`src/rtl/apb_master_bridge_if.sv`:
```
// apb_master_bridge_if
// Bundles the command/response handshake and the APB bus seen by the bridge.
//   cmd_*  : requester -> bridge command (valid/ready handshake)
//   rsp_*  : bridge -> requester one-cycle response pulse, plus err_cnt
//   p*     : APB requester-side signals (psel/penable/pwrite/paddr/pwdata out,
//            pready/pslverr/prdata in)
// Modport master is the bridge's view; modport slave is the environment's view
// (command source, response sink and APB completer).
interface apb_master_bridge_if #(
  parameter int ADDR_W = 32,
  parameter int DATA_W = 32
);
  logic              cmd_valid;
  logic              cmd_ready;
  logic              cmd_write;
  logic [ADDR_W-1:0] cmd_addr;
  logic [DATA_W-1:0] cmd_wdata;

  logic              rsp_valid;
  logic [DATA_W-1:0] rsp_rdata;
  logic              rsp_err;
  logic              rsp_timeout;
  logic [15:0]       err_cnt;

  logic              psel;
  logic              penable;
  logic              pwrite;
  logic [ADDR_W-1:0] paddr;
  logic [DATA_W-1:0] pwdata;
  logic              pready;
  logic              pslverr;
  logic [DATA_W-1:0] prdata;

  modport master (
    input  cmd_valid, cmd_write, cmd_addr, cmd_wdata,
    input  pready, pslverr, prdata,
    output cmd_ready,
    output rsp_valid, rsp_rdata, rsp_err, rsp_timeout, err_cnt,
    output psel, penable, pwrite, paddr, pwdata
  );

  modport slave (
    output cmd_valid, cmd_write, cmd_addr, cmd_wdata,
    output pready, pslverr, prdata,
    input  cmd_ready,
    input  rsp_valid, rsp_rdata, rsp_err, rsp_timeout, err_cnt,
    input  psel, penable, pwrite, paddr, pwdata
  );
endinterface

```
`src/rtl/apb_master_bridge.sv`:
```
// apb_master_bridge
// Converts single valid/ready commands into APB transfers (IDLE -> SETUP ->
// ACCESS) and returns a one-cycle response pulse. An ACCESS phase that waits
// TIMEOUT cycles without pready is aborted and reported as a timeout error.
// Ports:
//   pclk : clock, all state on the rising edge
//   prst : synchronous active-low reset
//   bus  : apb_master_bridge_if.master (command, response, err_cnt, APB)
// Every output is a register; nothing depends combinationally on an input.
module apb_master_bridge #(
  parameter int ADDR_W  = 32,
  parameter int DATA_W  = 32,
  parameter int TIMEOUT = 16
) (
  input  logic                pclk,
  input  logic                prst,
  apb_master_bridge_if.master bus
);

  typedef enum logic [1:0] {IDLE, SETUP, ACCESS} state_t;

  // Counter value on the edge that would make it reach TIMEOUT.
  localparam logic [7:0] TO_LAST = 8'(TIMEOUT - 1);

  state_t            state_q, state_d;
  logic              accept, done_ok, done_to, err_ev;
  logic [7:0]        wait_q;

  logic              cmd_ready_q;
  logic              psel_q, penable_q, pwrite_q;
  logic [ADDR_W-1:0] paddr_q;
  logic [DATA_W-1:0] pwdata_q;
  logic              rsp_valid_q, rsp_err_q, rsp_timeout_q;
  logic [DATA_W-1:0] rsp_rdata_q;
  logic [15:0]       err_cnt_q;

  function automatic logic [15:0] sat_inc16(input logic [15:0] v);
    return (v == 16'hFFFF) ? v : v + 16'd1;
  endfunction

  always_ff @(posedge pclk) begin
    if (!prst) state_q <= IDLE;
    else       state_q <= state_d;
  end

  // pready wins over the timeout when both land on the same edge.
  always_comb begin
    state_d = state_q;
    accept  = 1'b0;
    done_ok = 1'b0;
    done_to = 1'b0;
    unique case (state_q)
      IDLE: begin
        if (bus.cmd_valid && cmd_ready_q) begin
          accept  = 1'b1;
          state_d = SETUP;
        end
      end
      SETUP: state_d = ACCESS;
      ACCESS: begin
        if (bus.pready) begin
          done_ok = 1'b1;
          state_d = IDLE;
        end else if (wait_q == TO_LAST) begin
          done_to = 1'b1;
          state_d = IDLE;
        end
      end
      default: state_d = IDLE;
    endcase
    err_ev = done_to | (done_ok & bus.pslverr);
  end

  // Output register stage: APB controls follow the next state so they are
  // valid for the whole cycle the FSM spends in that state.
  always_ff @(posedge pclk) begin
    if (!prst) begin
      cmd_ready_q   <= 1'b1;
      psel_q        <= 1'b0;
      penable_q     <= 1'b0;
      pwrite_q      <= 1'b0;
      paddr_q       <= '0;
      pwdata_q      <= '0;
      wait_q        <= '0;
      rsp_valid_q   <= 1'b0;
      rsp_err_q     <= 1'b0;
      rsp_timeout_q <= 1'b0;
      rsp_rdata_q   <= '0;
      err_cnt_q     <= '0;
    end else begin
      cmd_ready_q <= (state_d == IDLE);
      psel_q      <= (state_d != IDLE);
      penable_q   <= (state_d == ACCESS);
      if (accept) begin
        paddr_q  <= bus.cmd_addr;
        pwdata_q <= bus.cmd_wdata;
        pwrite_q <= bus.cmd_write;
        wait_q   <= '0;
      end else if (state_q == ACCESS && !bus.pready) begin
        wait_q <= wait_q + 8'd1;
      end
      rsp_valid_q   <= done_ok | done_to;
      rsp_err_q     <= err_ev;
      rsp_timeout_q <= done_to;
      rsp_rdata_q   <= (done_ok && !pwrite_q && !bus.pslverr) ? bus.prdata : '0;
      if (err_ev) err_cnt_q <= sat_inc16(err_cnt_q);
    end
  end

  assign bus.cmd_ready   = cmd_ready_q;
  assign bus.psel        = psel_q;
  assign bus.penable     = penable_q;
  assign bus.pwrite      = pwrite_q;
  assign bus.paddr       = paddr_q;
  assign bus.pwdata      = pwdata_q;
  assign bus.rsp_valid   = rsp_valid_q;
  assign bus.rsp_err     = rsp_err_q;
  assign bus.rsp_timeout = rsp_timeout_q;
  assign bus.rsp_rdata   = rsp_rdata_q;
  assign bus.err_cnt     = err_cnt_q;

endmodule

```
`src/flat_wrapper.sv`:
```
// flat-port wrapper written by rule: the top's interface ports become plain ports
module apb_master_bridge_flat 
#(
  parameter int ADDR_W  = 32,
  parameter int DATA_W  = 32,
  parameter int TIMEOUT = 16
)
  (pclk, prst, bus_cmd_valid, bus_cmd_write, bus_cmd_addr, bus_cmd_wdata, bus_pready, bus_pslverr, bus_prdata, bus_cmd_ready, bus_rsp_valid, bus_rsp_rdata, bus_rsp_err, bus_rsp_timeout, bus_err_cnt, bus_psel, bus_penable, bus_pwrite, bus_paddr, bus_pwdata);
  apb_master_bridge_if #(.ADDR_W(ADDR_W), .DATA_W(DATA_W)) bus_i ();
  input  logic pclk;
  input  logic prst;
  input wire logic [$bits(bus_i.cmd_valid)-1:0] bus_cmd_valid;
  input wire logic [$bits(bus_i.cmd_write)-1:0] bus_cmd_write;
  input wire logic [$bits(bus_i.cmd_addr)-1:0] bus_cmd_addr;
  input wire logic [$bits(bus_i.cmd_wdata)-1:0] bus_cmd_wdata;
  input wire logic [$bits(bus_i.pready)-1:0] bus_pready;
  input wire logic [$bits(bus_i.pslverr)-1:0] bus_pslverr;
  input wire logic [$bits(bus_i.prdata)-1:0] bus_prdata;
  output wire logic [$bits(bus_i.cmd_ready)-1:0] bus_cmd_ready;
  output wire logic [$bits(bus_i.rsp_valid)-1:0] bus_rsp_valid;
  output wire logic [$bits(bus_i.rsp_rdata)-1:0] bus_rsp_rdata;
  output wire logic [$bits(bus_i.rsp_err)-1:0] bus_rsp_err;
  output wire logic [$bits(bus_i.rsp_timeout)-1:0] bus_rsp_timeout;
  output wire logic [$bits(bus_i.err_cnt)-1:0] bus_err_cnt;
  output wire logic [$bits(bus_i.psel)-1:0] bus_psel;
  output wire logic [$bits(bus_i.penable)-1:0] bus_penable;
  output wire logic [$bits(bus_i.pwrite)-1:0] bus_pwrite;
  output wire logic [$bits(bus_i.paddr)-1:0] bus_paddr;
  output wire logic [$bits(bus_i.pwdata)-1:0] bus_pwdata;
  assign bus_i.cmd_valid = bus_cmd_valid;
  assign bus_i.cmd_write = bus_cmd_write;
  assign bus_i.cmd_addr = bus_cmd_addr;
  assign bus_i.cmd_wdata = bus_cmd_wdata;
  assign bus_i.pready = bus_pready;
  assign bus_i.pslverr = bus_pslverr;
  assign bus_i.prdata = bus_prdata;
  assign bus_cmd_ready = bus_i.cmd_ready;
  assign bus_rsp_valid = bus_i.rsp_valid;
  assign bus_rsp_rdata = bus_i.rsp_rdata;
  assign bus_rsp_err = bus_i.rsp_err;
  assign bus_rsp_timeout = bus_i.rsp_timeout;
  assign bus_err_cnt = bus_i.err_cnt;
  assign bus_psel = bus_i.psel;
  assign bus_penable = bus_i.penable;
  assign bus_pwrite = bus_i.pwrite;
  assign bus_paddr = bus_i.paddr;
  assign bus_pwdata = bus_i.pwdata;
  apb_master_bridge #(.ADDR_W(ADDR_W), .DATA_W(DATA_W), .TIMEOUT(TIMEOUT)) u_core (.pclk(pclk), .prst(prst), .bus(bus_i));
endmodule
```
`config.mk`:
```
export PLATFORM = asap7
export DESIGN_NAME = apb_master_bridge_flat
export DESIGN_NICKNAME = d
export VERILOG_FILES = /design/src/rtl/apb_master_bridge_if.sv /design/src/rtl/apb_master_bridge.sv /design/src/flat_wrapper.sv
export SDC_FILE = /design/constraint.sdc
export NUM_CORES = 1
export LEC_CHECK = 0
export BUFFER_PORTS_ARGS = -buffer_cell BUFx3_ASAP7_75t_R
export CAP_MARGIN = 20
export CORE_UTILIZATION = 54
export CORNER = TC
export DETAILED_ROUTE_END_ITERATION = 8
export PLACE_DENSITY = 0.91
export SLEW_MARGIN = 20
export SYNTH_ARGS = -nofsm -noshare
export SYNTH_HDL_FRONTEND = slang
export SYNTH_SLANG_ARGS = --single-unit
export TNS_END_PERCENT = 1
```
`constraint.sdc`:
```
# times in ps, capacitances in fF
create_clock -name pclk -period 830 [get_ports pclk]
set_clock_uncertainty 20 [all_clocks]
set_input_delay 83 -clock pclk [delete_from_list [all_inputs] [get_ports pclk]]
set_output_delay 83 -clock pclk [all_outputs]
set_load 1 [all_outputs]
```
==> results of run 1 <==
## kinds of logic (layout without fill, tap and decap cells)
logic type | Yosys count | after routing | share of synthesized area
compound gates | 92 | 92 | 0.152
xor+xnor | 4 | 4 | 0.00889
buf+inv | 158 | 415 | 0.109
flops | 128 | 128 | 0.517
simple gates | 169 | 169 | 0.213
## layer usage
| layer | track usage | routed length [um] | part of all wire | up-vias |
|---|---|---|---|---|
| M4 | 0.0470 | 197 | 0.11 | 140 |
| M5 | 0.0644 | 128 | 0.073 | 0 |
| M7 | 0 | 0 | 0 | - |
| M2 | 0.224 | 572 | 0.33 | 2859 |
| M1 | - | - | - | 2236 |
| M3 | 0.236 | 845 | 0.48 | 435 |
| M6 | 0 | 0 | 0 | 0 |
## synth_stat cells (all sizes together)
cell	number	area, sq um
AOI221	2	0.408
AO21	11	0.977
AOI21	2	0.233
XNOR2	1	0.160
AND2	36	3.15
BUF	29	2.19
NAND2	77	6.79
OAI21	4	0.467
DFFHQN	128	37.3
OR4	9	0.919
NOR3	2	0.321
OR2	2	0.175
OR3	12	1.05
AO32	1	0.117
OAI22	1	0.146
AO31	3	0.700
AND5	2	0.233
OR5	2	0.233
NOR2	6	0.525
AND3	15	1.36
XOR2	3	0.481
INV	129	5.66
OA211	68	7.93
AND4	6	0.612
## power breakdown
group	internal (mW)	leakage (nW)	switching (mW)	total [mW]
registers	0.201	28.5	0.00867	0.210
clock network	0.151	9.27	0.0736	0.225
logic	0.0457	64.4	0.0319	0.0777
total	0.398	102	0.114	0.513
## state kept, by name, indices dropped and copies added (netlist names)
register / flops
u_core.bus.cmd_ready: 1
u_core.bus.err_cnt: 16
u_core.bus.paddr: 32
u_core.bus.psel: 1
u_core.bus.pwdata: 32
u_core.bus.pwrite: 1
u_core.bus.rsp_err: 1
u_core.bus.rsp_rdata: 32
u_core.bus.rsp_timeout: 1
u_core.bus.rsp_valid: 1
u_core.state_q: 2
u_core.wait_q: 8
## cell type report
class | count | area [sq um]
clock buffers | 28 | 5.96
clock inverters | 3 | 0.248
fillers | 551 | 29.2
multi-input cells | 265 | 27.0
inverters | 129 | 5.66
flip-flops and latches | 128 | 37.3
well taps | 84 | 2.45
repair buffers | 255 | 22.6
## final timing paths
kind / to / slack [ps] / cells after the start
hold reg to reg: u_core.bus.err_cnt[9] / 43 / 1
setup / recovery: u_core.bus.paddr[28] / 422 / 7
hold / removal: u_core.bus.pwdata[9] / 11 / 2
setup reg to reg: u_core.bus.paddr[28] / 422 / 7
## what timing repair did
item	4_1_cts	5_1_grt
hold buffers	32	0
endpoints found under the hold margin	32	0
endpoints found under the setup margin	0	0
resized for setup	0	0
## placed cells by master (no fill, tap or decap), types with 5 or more instances in the layout
cell type / count
DFFHQNx1: 128
AND4x1: 6
INVx1: 128
AND2x2: 36
BUFx2: 34
OR4x1: 9
BUFx10: 21
OA211x2: 68
OR3x1: 12
AND3x1: 12
AO21x1: 10
NAND2x1: 76
NOR2x1: 6
BUFx3: 220
BUFx24: 5
## through the flow
stage / total power [mW] / setup WS, ps
after floorplan: 0.256 / 522
after global placement: 0.286 / 418
after detailed placement: 0.287 / 412
after CTS: 0.511 / 466
after global routing: 0.523 / 424
final: 0.513 / 422
==> results.env, run 1 <==
WORST_HOLD_SLACK_PS=10.8
NUMBER_OF_OPTIMIZATION_ITERATIONS_IN_THE_FIRST_DETAILED_ROUTE_PASS=4
BOUNDARYPINS=221
START_KIND='register'
WORST_PATH_LARGEST_CELL_DELAY_PS=70
DETAILROUTE.VIA_COUNT=5670
DRT.ANTENNA.VIOLATING_NETS=0
GRT_FIRST_PASS_WIRELENGTH_UM=2670
EFFECTIVE_UTILIZATION_AT_FLOORPLAN=0.553
CP_CELL_SEQUENCE='INVx1, OR4x1, BUFx6f, BUFx24, BUFx24, NAND2x1, OA211x2'
PLACEMENT_ROWS=42
CLK_PATH_BUF_DEPTH=2
HOLD_VIOL=0
PLACE_CONGESTION=0.573
YOSYSUNIQUECELLTYPES=29
FLOORPLAN.CORE_AREA_SQ_UM=130
GRT_MAX_DEGREE=131
HOLD_PATH_STARTPOINT='bus_cmd_wdata[9]'
ROOT_BUFFER='BUFx4'
TIMING_WORST_SLEW_PIN_VALUE_PS=216
SETUP_VIOL=0
CRITPATHSLOWESTCELL='DFFHQNx1'
FMAX_GHz=2.45
CRITPATHREQUIREDTIME_PS=878
CP_COMMON_CELL='BUFx24'
SYNTH.NET_COUNT=653
LAYOUT-DRIVE-GT1-SHARE=0.501
VIA_COUNT_OF_THE_FIRST_GLOBAL_ROUTING_PASS=5520
INITIALDRTVIOLATIONCOUNT=91
PATH_TYPE_OF_THE_WORST_MIN_DELAY_PATH='in -> reg'
FFS_LATCHES_SYNTH=128
NUM-NETS-FINAL=898
CLK_PIN_SLEW_PS=15
CTSHTREEMAXLEVEL=4
STATUS='complete, no violations'
AVGROUTEDWIREPERCELL_UM=1.96
CRITICAL-PATH-TOP-DELAY-FAMILY='buffers and inverters'
SLEW_VIOLATIONS=0
GRT_SETUP_UNREPAIRED='false'
POSTSYNTHCELLCOUNT=551
SYNTH_SEQ_AREA_SHARE=0.517
WORST_EP_ARRIVAL_TIME_PS=456
POST-PLACE-CELLS=827
CP.BUFFERS_INVERTERS=4
SETUP.WORST_PATH.CLASS='reg -> reg'
DRC_ERRORS=0
SYNTH-WARNING-COUNT=1
SIGNED_AREA_CHANGE_FROM_THE_SYNTHESIZED_NETLIST_TO_THE_FINAL_LAYOUT_PCT=40.3
CRIT_PATH_START='u_core.state_q[0]'
DIEAREA_SQ_UM=184
CLOCK_LATENCY_PS=83
FINAL_PERIOD_MINUS_WORST_SETUP_SLACK_PS=408
TIMING.SETUP.TNS_PS=0
PERIOD_SHARE=0.492
GRT.OVERFLOW.TOTAL=0
SYNTHESIS.AREA_PER_INSTANCE_SQ_UM=0.131
POSTROUTEWIRELENGTH_UM=1740
DIE_H_UM=13.6
FP.DIEW_UM=13.6
CRITICAL_PATH.ENDPOINT_TYPE='register'
WORSTREG2REGSTART='u_core.state_q[0]'
GRT.TOTAL_USAGE=0.116
UTILIZATION=0.776
BUFFER_PORTS.INSERTED=220
CTS_INSERTED_BUFFERS=17
DPL_CELL_AREA_SQ_UM=91.8
CLOCK_SINKS=128
CTS_POST_SETUP_BUFFERS_INSERTED=0
FINAL_CELLS=892
STATIC-LEAKAGE-POWER_nW=102
DETAILEDPLACEMENTHPWL_UM=1230
CTS_TREE='built'
SYNTH.CELL_AREA_SQ_UM=72.2
CRITICAL_PATH_PEAK_FANOUT=53
VIAS_PER_CELL=6.36
POWER.DENSITY_mW_PER_MM2=5060
MAX_CAP_VIOLS=0
FINAL_CELL_AREA_SQ_UM=101
MAXSLEWHEADROOM=0.327
ANTENNADIODECOUNT=0
VDD_DROP_MAX_uV=1590
No activity file was read; power rests on OpenSTA's default activity.
==> run 2, diff against run 1 <==
Settings changed: CORE_UTILIZATION 54 to 45, PLACE_DENSITY 0.91 to 0.82.
Clock period 830 ps to 330 ps, I/O delays scaled along.
==> results.env, run 2 (synthesis gave the netlist of run 1 again) <==
CRITPATHREQUIREDTIME_PS=380  # -498 ps
ROOT_BUFFER='BUFx4'
DRT.ANTENNA.VIOLATING_NETS=0  # unchanged
BOUNDARYPINS=221  # unchanged
SETUP_VIOL=2  # +2
PRE_CTS_WS_PS=22.0  # -389 ps
CLK_PATH_BUF_DEPTH=2  # unchanged
TOTAL_POWER_mW=1.42  # +180%
TIMING.FINAL.WS_SETUP_PS=-1.42  # -423 ps
PERIOD_SHARE=1.00  # +0.513
VIOLATIONS='setup timing'
CLOCK_SINKS=128  # unchanged
CTSHTREEMAXLEVEL=4  # unchanged
INITIALDRTVIOLATIONCOUNT=144  # +58%
AVGROUTEDWIREPERCELL_UM=1.92  # -1.6%
TIMING_WORST_SLEW_PIN_VALUE_PS=144  # -71.3 ps
CTS_RESIZED=0  # unchanged
WORST_EP_ARRIVAL_TIME_PS=382  # -74 ps
PATH_TYPE_OF_THE_WORST_MIN_DELAY_PATH='in -> reg'
NUM-NETS-FINAL=1202  # +34%
VIAS_PER_CELL=5.99  # -5.8%
GRT_MAX_DEGREE=58  # -56%
DIEAREA_SQ_UM=215  # +17%
STATIC-LEAKAGE-POWER_nW=127  # +25%
START_KIND='register'
FINAL_CELL_AREA_SQ_UM=124  # +22%
CTS_INSERTED_BUFFERS=17  # unchanged
DETAILROUTE.VIA_COUNT=7216  # +27%
POSTROUTEWIRELENGTH_UM=2320  # +33%
MAX_CAP_VIOLS=0  # unchanged
CLOCK_LATENCY_PS=83  # about the same
SLEW_VIOLATIONS=0  # unchanged
FMAX_GHz=3.02  # +23%
PLACEMENT_ROWS=46  # +9.5%
CLK_PIN_SLEW_PS=15  # about the same
ANTENNADIODECOUNT=0  # unchanged
FLOORPLAN.CORE_AREA_SQ_UM=157  # +20%
DETAILEDPLACEMENTHPWL_UM=1270  # +3.2%
POWER.DENSITY_mW_PER_MM2=11400  # +130%
WORSTREG2REGSTART='u_core.state_q[1]'
VDD_DROP_MAX_uV=4410  # +180%
CRITICAL_PATH_PEAK_FANOUT=47  # -11%
DIE_H_UM=14.7  # +8.1%
LAYOUT_COMMONEST_CELL='BUFx2'
EFFECTIVE_UTILIZATION_AT_FLOORPLAN=0.460  # -0.0934
HOLD_PATH_STARTPOINT='bus_pready'
CTS_TREE='built'
SIGNED_AREA_CHANGE_FROM_THE_SYNTHESIZED_NETLIST_TO_THE_FINAL_LAYOUT_PCT=71.6
MAXSLEWHEADROOM=0.549  # +0.223
GRT_FIRST_PASS_WIRELENGTH_UM=2990  # +12%
FP.DIEW_UM=14.7  # +8.1%
SETUP.WORST_PATH.CLASS='reg -> reg'
CRIT_PATH_START='u_core.state_q[1]'
POST-PLACE-CELLS=847  # +2.4%
CRITICAL_PATH.ENDPOINT_TYPE='register'
LAYOUT-DRIVE-GT1-SHARE=0.638  # +0.137
STATUS='finished, violations left'
GRT.TOTAL_USAGE=0.110  # -0.00628
BUFFER_PORTS.INSERTED=220  # unchanged
VIA_COUNT_OF_THE_FIRST_GLOBAL_ROUTING_PASS=6483  # +17%
DPL_CELL_AREA_SQ_UM=93.2  # +1.5%
HOLD_VIOL=0  # unchanged
LAYOUT.CELLS.MOST_COMMON_LIST='BUFx2 (327), BUFx3 (231), INVx1 (128), DFFHQNx1 (128), NAND2x1 (76)'
GRT.OVERFLOW.TOTAL=0  # unchanged
FINAL_PERIOD_MINUS_WORST_SETUP_SLACK_PS=331  # -76.5 ps
DRC_ERRORS=0  # unchanged
FINAL_CELLS=1205  # +35%
NUMBER_OF_OPTIMIZATION_ITERATIONS_IN_THE_FIRST_DETAILED_ROUTE_PASS=4  # unchanged
GRT_SETUP_UNREPAIRED='false'
PLACE_CONGESTION=0.550  # -4.0%
run 2: changes by cell type in the layout (fill, tap and decap cells not counted), sizes merged:
cell	change
BUF	+303
INV	+2
run 2: area by class of cell:
type	instances	area (sq um)
clock buffers	27	6.36
multi-input cells	265	27.0
fillers	583	33.1
well taps	92	2.68
inverters	129	5.66
flip-flops and latches	128	37.3
clock inverters	5	0.467
repair buffers	559	44.3
run 2: worst paths after layout:
check | to | slack, ps | depth (start not counted)
hold reg to reg | u_core.bus.err_cnt[9] | 43 | 1
hold / removal | u_core.bus.rsp_timeout | 1 | 5
setup reg to reg | u_core.bus.paddr[25] | -1 | 6
setup / recovery | u_core.bus.paddr[25] | -1 | 6
run 2: stage by stage:
step           TNS [ps]  hold WS [ps]   util
5_1_grt               0         0.519  0.789
3_5_place_dp          0          35.6  0.594
3_3_place_gp          0          35.5  0.594
4_1_cts               0         -41.0  0.720
6_report          -1.85          1.15  0.789
2_1_floorplan         0          20.0      -
run 2: power by group:
| part | switching, mW | internal [mW] |
|---|---|---|
| combinational | 0.105 | 0.163 |
| clock | 0.201 | 0.417 |
| sequential | 0.0231 | 0.506 |
| total | 0.329 | 1.09 |
run 2: layer usage:
metal / routed length, um / track usage / up-vias
M4: 228 / 0.0404 / 165
M1: - / - / 2845
M6: 0 / 0 / 0
M2: 682 / 0.197 / 3627
M3: 1260 / 0.246 / 579
M7: 0 / 0 / -
M5: 145 / 0.0500 / 0
run 2: repair_timing:
action | in CTS | in global routing
endpoints found under the setup margin | 0 | 0
hold endpoints to repair | 117 | 89
setup buffers | 0 | 0
hold buffers | 177 | 149
run 2: worst max-delay path, stage by stage, from the launching register on:
cell      delay (ps)
DFFHQNx1          65
INVx2             24
OR4x1             60
BUFx10            42
NAND2x1           28
OA211x2           31
BUFx2             19
==> run 3, diff against run 2 <==
Settings changed: HOLD_SLACK_MARGIN from default to 10.0.
==> results.env, run 3 (synthesis gave the netlist of run 1 again) <==
STATUS='finished, violations left'
VIOLATIONS='setup timing'
MAXSLEWHEADROOM=0.581  # +0.0311
CLOCK_LATENCY_PS=83  # about the same
CLOCK_SINKS=128  # unchanged
CTSHTREEMAXLEVEL=4  # unchanged
VIAS_PER_CELL=6.03  # +0.72%
DETAILEDPLACEMENTHPWL_UM=1270  # unchanged
LAYOUT.CELLS.MOST_COMMON_LIST='BUFx2 (358), BUFx3 (231), INVx1 (128), DFFHQNx1 (128), NAND2x1 (76)'
PERIOD_SHARE=1.00  # about the same
TOTAL_POWER_mW=1.43  # +0.67%
FINAL_CELLS=1236  # +2.6%
HOLD_VIOL=0  # unchanged
GRT_FIRST_PASS_WIRELENGTH_UM=2990  # unchanged
DETAILROUTE.VIA_COUNT=7455  # +3.3%
CLK_PIN_SLEW_PS=15  # about the same
LAYOUT-DRIVE-GT1-SHARE=0.648  # +0.00981
POST-PLACE-CELLS=847  # unchanged
ROOT_BUFFER='BUFx4'
STATIC-LEAKAGE-POWER_nW=129  # +1.7%
DIE_H_UM=14.7  # unchanged
SLEW_VIOLATIONS=0  # unchanged
FMAX_GHz=3.02  # about the same
WHS_PATH_DEPTH=5  # unchanged
FP.DIEW_UM=14.7  # unchanged
NUMBER_OF_OPTIMIZATION_ITERATIONS_IN_THE_FIRST_DETAILED_ROUTE_PASS=4  # unchanged
SETUP_VIOL=1  # -1
INITIALDRTVIOLATIONCOUNT=151  # +4.9%
GRT.OVERFLOW.TOTAL=0  # unchanged
WORST-R2R-SETUP-SLACK_PS=-2  # about the same
NUM-NETS-FINAL=1233  # +2.6%
BUFFER_PORTS.INSERTED=220  # unchanged
PATH_TYPE_OF_THE_WORST_MIN_DELAY_PATH='in -> reg'
AVGROUTEDWIREPERCELL_UM=1.98  # +3.0%
EFFECTIVE_UTILIZATION_AT_FLOORPLAN=0.460  # unchanged
BOUNDARYPINS=221  # unchanged
CRITICAL-PATH-TOP-DELAY-FAMILY='simple AND/OR/NAND/NOR gates'
WORST-R2R-CELL-COUNT=6  # unchanged
CRITPATHSLOWESTCELL='DFFHQNx1'
GRT.TOTAL_USAGE=0.110  # unchanged
ANTENNADIODECOUNT=0  # unchanged
CP.BUFFERS_INVERTERS=3  # unchanged
PLACEMENT_ROWS=46  # unchanged
CRITICAL_PATH.ENDPOINT_TYPE='register'
VIA_COUNT_OF_THE_FIRST_GLOBAL_ROUTING_PASS=6483  # unchanged
TIMING_WORST_SLEW_PIN_VALUE_PS=134  # -9.95 ps
SIGNED_AREA_CHANGE_FROM_THE_SYNTHESIZED_NETLIST_TO_THE_FINAL_LAYOUT_PCT=74.7
CP_CELL_SEQUENCE='INVx2, OR4x1, BUFx10, NAND2x1, OA211x2, BUFx2'
START_KIND='register'
TIMING.FINAL.WS_SETUP_PS=-1.51  # -0.0864 ps
CRITPATHREQUIREDTIME_PS=379  # about the same
CTS_INSERTED_BUFFERS=17  # unchanged
LAYOUT_COMMONEST_CELL='BUFx2'
VDD_DROP_MAX_uV=4450  # +0.80%
CRITICAL_PATH_PEAK_FANOUT=47  # unchanged
FINAL_PERIOD_MINUS_WORST_SETUP_SLACK_PS=332  # +0.0864 ps
CP_NUM_CELLS=6  # unchanged
TIMING.SETUP.TNS_PS=-1.51  # +0.342 ps
SETUP.WORST_PATH.CLASS='reg -> reg'
DIEAREA_SQ_UM=215  # unchanged
GRT_SETUP_UNREPAIRED='false'
PLACE_CONGESTION=0.550  # unchanged
DRT.ANTENNA.VIOLATING_NETS=0  # unchanged
CTS_TREE='built'
CTS_RESIZED=0  # unchanged
WORST_EP_ARRIVAL_TIME_PS=380  # about the same
FLOORPLAN.CORE_AREA_SQ_UM=157  # unchanged
POWER.DENSITY_mW_PER_MM2=11300  # -1.1%
POSTROUTEWIRELENGTH_UM=2450  # +5.6%
WORST_PATH_LARGEST_CELL_DELAY_PS=65  # about the same
MAX_CAP_VIOLS=0  # unchanged
DRC_ERRORS=0  # unchanged
GRT_MAX_DEGREE=58  # unchanged
CLK_PATH_BUF_DEPTH=2  # unchanged
-- run 3: changes by cell type in the layout (fill, tap and decap cells not counted) --
cell	previous run	this run
BUFx2	327	358
-- run 3: layout make-up --
class | instances | area [sq um]
inverters | 129 | 5.66
flip-flops and latches | 128 | 37.3
well taps | 92 | 2.68
multi-input cells | 265 | 27.0
clock inverters | 5 | 0.467
clock buffers | 27 | 6.36
repair buffers | 590 | 46.6
fillers | 566 | 30.9
-- run 3: path summary, 6_finish.rpt --
path	from	end
max	u_core.state_q[1]	u_core.bus.paddr[25]
min	bus_cmd_wdata[26]	u_core.bus.pwdata[26]
max reg2reg	u_core.state_q[1]	u_core.bus.paddr[25]
min reg2reg	u_core.bus.err_cnt[9]	u_core.bus.err_cnt[9]
-- run 3: routing by layer --
layer | share of wire | up-vias | routed length, um | global-route usage
M7 | 0 | - | 0 | 0
M6 | 0 | 0 | 0 | 0
M5 | 0.056 | 0 | 137 | 0.0500
M4 | 0.097 | 154 | 237 | 0.0404
M3 | 0.55 | 571 | 1360 | 0.246
M2 | 0.29 | 3823 | 719 | 0.197
M1 | - | 2907 | - | -
-- run 3: timing repair --
action / CTS / global route
hold endpoints to repair: 123 / 107
hold buffers: 177 / 180
setup buffers: 0 / 0
-- run 3: where the power goes --
group / total, mW / internal (mW) / switching (mW)
Clock: 0.618 / 0.417 / 0.201
Combinational: 0.277 / 0.168 / 0.110
Sequential: 0.530 / 0.506 / 0.0234
Total: 1.43 / 1.09 / 0.334
-- run 3: per-stage QoR --
step	hold slack [ps]	util	cell area, sq um	setup slack (ps)
after floorplan	20.0	-	72.2	21.7
after global placement	35.5	0.594	93.2	25.3
after detailed placement	35.6	0.594	93.2	22.0
after CTS	-41.0	0.720	113	22.6
after global routing	10.2	0.803	126	6.02
final	13.6	0.803	126	-1.51
-- run 3: tightest hold or removal path, delay by kind of cell --
kind            cells  cell delay, ps
buf+inv             4              67
compound gates      1              30
